`config.mk`:
```
export PLATFORM = asap7
export DESIGN_NAME = axil_adder_array
export DESIGN_NICKNAME = d
export VERILOG_FILES = /design/src/rtl/axil_adder_pkg.sv /design/src/rtl/axil_adder_channel.sv /design/src/rtl/axil_adder_array.sv
export SDC_FILE = /design/constraint.sdc
export NUM_CORES = 2
export LEC_CHECK = 0
export ABC_AREA = 1
export CAP_MARGIN = 20
export CORE_MARGIN = 1.2
export CORE_UTILIZATION = 28
export CORNER = BC
export DETAILED_ROUTE_END_ITERATION = 8
export DONT_BUFFER_PORTS = 1
export PLACE_DENSITY_LB_ADDON = 0.15
export SYNTH_ARGS = -nofsm -noshare
export SYNTH_HDL_FRONTEND = slang
export SYNTH_SLANG_ARGS = --single-unit
```
`constraint.sdc`:
```
# times in ps, capacitances in fF
create_clock -name s1_axi_aclk -period 350 [get_ports s1_axi_aclk]
set_input_delay 35 -clock s1_axi_aclk [delete_from_list [all_inputs] [get_ports s1_axi_aclk]]
set_output_delay 35 -clock s1_axi_aclk [all_outputs]
set_load 10 [all_outputs]
```
`src/rtl/axil_adder_pkg.sv`:
```
// Shared constants for the multi-channel AXI4-Lite adder slave.
// Register offsets, STATUS address, modes and response codes.
package axil_adder_pkg;

  localparam logic [1:0] REG_A      = 2'd0;
  localparam logic [1:0] REG_B      = 2'd1;
  localparam logic [1:0] REG_CTRL   = 2'd2;
  localparam logic [1:0] REG_RESULT = 2'd3;

  localparam logic [7:0] STATUS_ADDR = 8'hF0;
  localparam int         CH_LSB      = 4;

  localparam logic [1:0] RESP_OKAY   = 2'b00;
  localparam logic [1:0] RESP_SLVERR = 2'b10;

  typedef enum logic [1:0] {
    MODE_ADD  = 2'd0,
    MODE_SUB  = 2'd1,
    MODE_ACC  = 2'd2,
    MODE_RSVD = 2'd3
  } mode_e;

endpackage

```
`src/rtl/axil_adder_channel.sv`:
```
// One arithmetic channel: A/B/CTRL registers, mode mux,
// registered RESULT and a one-cycle overflow pulse.
module axil_adder_channel
  import axil_adder_pkg::*;
#(
  parameter int DATA_WIDTH = 32
) (
  input  logic                    clk,
  input  logic                    rst_n,
  input  logic                    wr_en,
  input  logic [1:0]              wr_sel,
  input  logic [DATA_WIDTH-1:0]   wdata,
  input  logic [DATA_WIDTH/8-1:0] wstrb,
  output logic [DATA_WIDTH-1:0]   a_q,
  output logic [DATA_WIDTH-1:0]   b_q,
  output logic [DATA_WIDTH-1:0]   result_q,
  output mode_e                   mode_q,
  output logic                    ovf
);

  localparam int NB = DATA_WIDTH / 8;

  function automatic logic [DATA_WIDTH-1:0] merge(
    input logic [DATA_WIDTH-1:0] q,
    input logic [DATA_WIDTH-1:0] d,
    input logic [NB-1:0]         s
  );
    merge = q;
    for (int i = 0; i < NB; i++)
      if (s[i]) merge[8*i +: 8] = d[8*i +: 8];
  endfunction

  logic                  upd;
  logic                  upd_b;
  logic                  go;
  logic [DATA_WIDTH:0]   sum;

  // Top bit of the widened sum is carry for add/acc, borrow for sub.
  always_comb begin
    sum = '0;
    case (mode_q)
      MODE_SUB: sum = {1'b0, a_q} - {1'b0, b_q};
      MODE_ACC: sum = {1'b0, result_q} + {1'b0, b_q};
      default:  sum = {1'b0, a_q} + {1'b0, b_q};
    endcase
  end

  assign go  = upd && (mode_q != MODE_ACC || upd_b);
  assign ovf = go && sum[DATA_WIDTH];

  always_ff @(posedge clk or negedge rst_n) begin
    if (!rst_n) begin
      a_q      <= '0;
      b_q      <= '0;
      mode_q   <= MODE_ADD;
      result_q <= '0;
      upd      <= 1'b0;
      upd_b    <= 1'b0;
    end else begin
      upd   <= wr_en;
      upd_b <= wr_en && (wr_sel == REG_B);
      if (wr_en) begin
        case (wr_sel)
          REG_A:    a_q <= merge(a_q, wdata, wstrb);
          REG_B:    b_q <= merge(b_q, wdata, wstrb);
          REG_CTRL: if (wstrb[0]) mode_q <= mode_e'(wdata[1:0]);
          default:  ;
        endcase
      end
      if (go) result_q <= sum[DATA_WIDTH-1:0];
    end
  end

endmodule

```
`src/rtl/axil_adder_array.sv`:
```
// AXI4-Lite slave with NUM_CH adder channels and a shared
// write-1-to-clear overflow STATUS register.
module axil_adder_array
  import axil_adder_pkg::*;
#(
  parameter int DATA_WIDTH = 32,
  parameter int ADDR_WIDTH = 8,
  parameter int NUM_CH     = 4
) (
  input  logic                    s1_axi_aclk,
  input  logic                    s1_axi_aresetn,
  input  logic [ADDR_WIDTH-1:0]   s1_axi_awaddr,
  input  logic                    s1_axi_awvalid,
  output logic                    s1_axi_awready,
  input  logic [DATA_WIDTH-1:0]   s1_axi_wdata,
  input  logic [DATA_WIDTH/8-1:0] s1_axi_wstrb,
  input  logic                    s1_axi_wvalid,
  output logic                    s1_axi_wready,
  output logic [1:0]              s1_axi_bresp,
  output logic                    s1_axi_bvalid,
  input  logic                    s1_axi_bready,
  input  logic [ADDR_WIDTH-1:0]   s1_axi_araddr,
  input  logic                    s1_axi_arvalid,
  output logic                    s1_axi_arready,
  output logic [DATA_WIDTH-1:0]   s1_axi_rdata,
  output logic [1:0]              s1_axi_rresp,
  output logic                    s1_axi_rvalid,
  input  logic                    s1_axi_rready
);

  logic [3:0]            wch, rch;
  logic [1:0]            wreg, rreg;
  logic                  w_status, r_status;
  logic                  w_ok, r_ok;
  logic                  hs_w, hs_r;
  logic                  wr_rdy, rd_rdy, pend;
  logic [NUM_CH-1:0]     status_q, status_clr, ovf_v;
  logic [DATA_WIDTH-1:0] wmask, rd_mux;
  logic [DATA_WIDTH-1:0] a_v   [NUM_CH];
  logic [DATA_WIDTH-1:0] b_v   [NUM_CH];
  logic [DATA_WIDTH-1:0] res_v [NUM_CH];
  mode_e                 mode_v[NUM_CH];
  logic                  unused_addr;

  assign unused_addr = ^{s1_axi_awaddr, s1_axi_araddr};

  assign wch      = s1_axi_awaddr[CH_LSB +: 4];
  assign wreg     = s1_axi_awaddr[3:2];
  assign w_status = s1_axi_awaddr[7:2] == STATUS_ADDR[7:2];
  assign w_ok     = w_status ||
                    (int'(wch) < NUM_CH && wreg != REG_RESULT);

  assign rch      = s1_axi_araddr[CH_LSB +: 4];
  assign rreg     = s1_axi_araddr[3:2];
  assign r_status = s1_axi_araddr[7:2] == STATUS_ADDR[7:2];
  assign r_ok     = r_status || int'(rch) < NUM_CH;

  assign hs_w = wr_rdy && s1_axi_awvalid && s1_axi_wvalid;
  assign hs_r = rd_rdy && s1_axi_arvalid;

  assign s1_axi_awready = wr_rdy;
  assign s1_axi_wready  = wr_rdy;
  assign s1_axi_arready = rd_rdy;

  for (genvar c = 0; c < NUM_CH; c++) begin : g_ch
    axil_adder_channel #(
      .DATA_WIDTH(DATA_WIDTH)
    ) u_ch (
      .clk      (s1_axi_aclk),
      .rst_n    (s1_axi_aresetn),
      .wr_en    (hs_w && wch == 4'(c) && wreg != REG_RESULT),
      .wr_sel   (wreg),
      .wdata    (s1_axi_wdata),
      .wstrb    (s1_axi_wstrb),
      .a_q      (a_v[c]),
      .b_q      (b_v[c]),
      .result_q (res_v[c]),
      .mode_q   (mode_v[c]),
      .ovf      (ovf_v[c])
    );
  end

  always_comb begin
    wmask = '0;
    for (int i = 0; i < DATA_WIDTH; i++)
      wmask[i] = s1_axi_wstrb[i/8];
  end

  assign status_clr = (hs_w && w_status) ?
    (s1_axi_wdata[NUM_CH-1:0] & wmask[NUM_CH-1:0]) : '0;

  always_comb begin
    rd_mux = '0;
    if (r_status) begin
      rd_mux[NUM_CH-1:0] = status_q;
    end else begin
      for (int c = 0; c < NUM_CH; c++) begin
        if (rch == 4'(c)) begin
          case (rreg)
            REG_A:    rd_mux = a_v[c];
            REG_B:    rd_mux = b_v[c];
            REG_CTRL: rd_mux = {{(DATA_WIDTH-2){1'b0}}, 2'(mode_v[c])};
            default:  rd_mux = res_v[c];
          endcase
        end
      end
    end
  end

  // A write handshake blocks arready for the same edge so a read
  // can never land on the cycle where RESULT is being refreshed.
  always_ff @(posedge s1_axi_aclk or negedge s1_axi_aresetn) begin
    if (!s1_axi_aresetn) begin
      wr_rdy        <= 1'b0;
      rd_rdy        <= 1'b0;
      pend          <= 1'b0;
      status_q      <= '0;
      s1_axi_bvalid <= 1'b0;
      s1_axi_bresp  <= RESP_OKAY;
      s1_axi_rvalid <= 1'b0;
      s1_axi_rresp  <= RESP_OKAY;
      s1_axi_rdata  <= '0;
    end else begin
      wr_rdy <= s1_axi_awvalid && s1_axi_wvalid && !s1_axi_bvalid &&
                !pend && !wr_rdy;
      rd_rdy <= s1_axi_arvalid && !s1_axi_rvalid && !pend &&
                !rd_rdy && !hs_w;
      pend   <= hs_w && w_ok && !w_status;

      if (hs_w) begin
        s1_axi_bvalid <= 1'b1;
        s1_axi_bresp  <= w_ok ? RESP_OKAY : RESP_SLVERR;
      end else if (s1_axi_bready) begin
        s1_axi_bvalid <= 1'b0;
      end

      if (hs_r) begin
        s1_axi_rvalid <= 1'b1;
        s1_axi_rdata  <= rd_mux;
        s1_axi_rresp  <= r_ok ? RESP_OKAY : RESP_SLVERR;
      end else if (s1_axi_rready) begin
        s1_axi_rvalid <= 1'b0;
      end

      status_q <= (status_q & ~status_clr) | ovf_v;
    end
  end

endmodule
```
==> out/results.ini <==
[sta]
slew_headroom_pct = 11.6
fin_crit_sh_pct = 101
finalSetupViolations = 13
skew_ps = 14.4
setup_ws_ps = -3.41
drv_slew = 0
hold_viol_final = 0
max_freq_mhz = 2830
tightest_slew_ps = 283
rsz0062_at_grt = true
final.min_clock_period_ps = 353

[global_routing]
use_m3_pct = 22.7
grt_max_degree = 149
busiest_layer = M2
grt_overflow_total = 0
grt_usage_pct = 10.9
global_route.usage.m4_pct = 3.29
first_global_vias = 51600
grt_pass1_wl_mm = 37.1
grtUsagem2_pct = 25.3

[placed_design]
place.gp.congestion = 0.608
placed_area_um2 = 770
place_hpwl_mm = 21.7
pre_cts_ws_ps = 9.63
io_buffers = 0

[run_status]
status = finished, violations left
violations = setup timing

[cts]
cts_max_path_buffers = 3
htree_num_levels = 1
cts-buffers-inserted = 30
root_buffer = BUFx16f
tritoncts = done
cts.sinks = 443
clkLatencyLatePin_ps = 85
clkSlewWorstSetupHoldPaths_ps = 20

[setup_path]
cp-end-kind = flop
cp.arrival_ps = 417
timing.rr.end = g_ch[3].u_ch.b_q[25]
cp-start-kind = flop
cpPeakStageDelay_ps = 53
r2r-start = s1_axi_awready
crit_family = simple AND/OR/NAND/NOR gates
path_buf_inv = 2
required_ps = 414
cp_slowest_cell = NAND2x1
crit_top_cell = AND3x1
critPathKind = reg2reg
reg2regPathDepth = 9
worstSetupPathDepth = 9
critical_path.max_fanout = 16
crit_chain = INVx1 -> AND3x1 -> BUFx2 -> AND2x2 -> AND3x1 -> AND3x1 -> NAND2x1 -> NOR2x1 -> AO21x1
r2r_slack_ps = -3

[yosys]
syn_area_um2 = 739
synth_top_area_share_pct = 22.7
yosysMostFrequentCell = INVx1
ys.flop_type = DFFASRHQNx1
synth_seq_cells = 443
synthSimpleGateAreaFrac_pct = 28.2
synthArstFlopShare_pct = 100
synth_largest_area_cell = DFFASRHQNx1
yosys-top-cells-area = DFFASRHQNx1 (23%), AOI21x1 (12%), NOR2x1 (10%)
syn_avg_cell_area_um2 = 0.113
synth_comb_area_leader = compound AO/OA/AOI/OAI gates
synthTopCellsByCount = INVx1 (1,018), NOR2x1 (860), NAND2x1 (837)
yosys_warnings = 1
yosysUniqueCellTypes = 44
postSynthCellCount = 6550
yosysSeqAreaShare_pct = 22.7
synth_fa_ha_area_share_pct = 0.470
synth_compound_area_share_pct = 34.8
synthXorXnorAreaFrac_pct = 4.80

[pwr]
power_density_nw_per_um2 = 6170
peakVddDrop_mv = 6.93
p_leak_nw = 500

[detailed_routing]
drtPass1Iterations = 4
drc = 0
drt_iter0_drc = 920
wire_per_inst_um = 3.58
totalWireLength_mm = 27.3
drtAntennaViolNets = 0
route.vias.total = 60600
drt-vias-per-instance = 7.95

[min_path]
hold_depth = 6
hold_class = in2reg
worst_hold_startpoint = s1_axi_wdata[0]
hold_end = status_q[0]

[finish]
fin_util_pct = 30.4
design_area_um2 = 797
diodes = 0
area_growth_pct = 7.87
nets = 7099
drive_gt1_share_pct = 16.0

[die]
core.rowCount = 189
die_area_um2 = 2890
initial_core_util_pct = 28.2
top_level_ports = 100
die_y_um = 53.8
core-area_um2 = 2620
die_x_um = 53.8

[run]
cap_violations = 0

sequential cells by signal, indices dropped and copies added, names as in the netlist:
register	count
pend	1
s1_axi_rdata	32
s1_axi_awready	1
s1_axi_rvalid	1
s1_axi_bvalid	1
s1_axi_bresp	1
g_ch.u_ch.mode_q	8
g_ch.u_ch.result_q	128
g_ch.u_ch.a_q	128
s1_axi_arready	1
g_ch.u_ch.upd_b	4
status_q	4
s1_axi_rresp	1
g_ch.u_ch.upd	4
g_ch.u_ch.b_q	128
power by group:
group / switching (mW) / total, mW / leakage, nW / internal (mW)
registers: 0.109 / 1.38 / 45.3 / 1.27
logic: 0.882 / 1.34 / 439 / 0.462
clock network: 0.867 / 2.19 / 16.5 / 1.32
worst min-delay path, stage by stage:
cell and delay, ps:
BUFx2 14, NAND2x1 6, BUFx2 13, OAI21x1 8
BUFx2 12, OAI21x1 5
metrics by stage:
stage / TNS, ps / std cells / hold WS, ps / power [mW]
3_3_place_gp: 0 / 7463 / 26.0 / 2.71
2_1_floorplan: 0 / 6993 / 18.1 / 2.44
4_1_cts: 0 / 7600 / 0.254 / 4.93
3_5_place_dp: 0 / 7463 / 26.0 / 2.71
6_report: -22.3 / 7623 / 4.67 / 4.92
5_1_grt: -11.4 / 7623 / 5.24 / 5.05
cells in the final DEF, fill, tap and decap left out, types with 32 or more instances in the layout:
cell type,instances
BUFx6f,32
DFFASRHQNx1,443
AND3x1,65
AOI21x1,742
BUFx3,129
XNOR2x2,103
NAND3x1,55
NAND2x2,35
OA21x2,153
NOR2x2,37
AOI22x1,89
NAND2x1,830
INVx1,1017
AND2x2,286
XOR2x2,118
AO21x1,632
NOR3x1,49
NOR2x1,858
BUFx2,85
BUFx24,32
TIEHIx1,443
OAI21x1,532
AO22x1,106
area by class of cell:
type / count / area [µm²]
Sequential cell: 443 / 168
Tie cell: 445 / 19.5
Timing Repair Buffer: 252 / 24.9
Clock inverter: 12 / 2.07
Inverter: 1044 / 46.2
Fill cell: 13000 / 1820
Clock buffer: 42 / 15.1
Tap cell: 569 / 16.6
Multi-Input combinational cell: 4816 / 505
per-layer routing:
metal  part of all wire, %  vias to the layer above  routed length, µm
M6                    0.26                        0                 71
M7                       0                        -                  0
M2                      40                    35800              10800
M4                     8.7                      232               2360
M5                     2.1                       22                567
M3                      49                     2838              13400
M1                       -                    21700                  -
what timing repair did:
item                                   in CTS  in global routing
cloned                                      0                  1
resized for setup                           0                 13
setup endpoints to repair                   3                 20
endpoints found under the hold margin     308                  0
hold buffers                               81                  0
setup buffers                               2                 18
pin swaps                                   1                  5
logic make-up (layout without fill, tap and decap cells):
family          count (synthesis)  after routing
compound gates               2326           2326
simple gates                 2246           2247
buf+inv                      1290           1350
flops                         443            443
xor+xnor                      221            221
fa+ha+maj                      22             22
other cells                     2            445
worst max path at each step:
stage | from | endpoint | slack (ps)
finish | s1_axi_awready | g_ch[3].u_ch.b_q[25] | -3
global route | s1_axi_awready | g_ch[3].u_ch.b_q[25] | -3
CTS | g_ch[2].u_ch.mode_q[1] | g_ch[2].u_ch.result_q[30] | 2
detailed placement | g_ch[0].u_ch.mode_q[0] | g_ch[0].u_ch.result_q[19] | 10
global placement | g_ch[0].u_ch.mode_q[0] | g_ch[0].u_ch.result_q[19] | 12
floorplan | g_ch[0].u_ch.mode_q[1] | g_ch[0].u_ch.result_q[24] | 44
No activity file was read; power rests on OpenSTA's default activity.
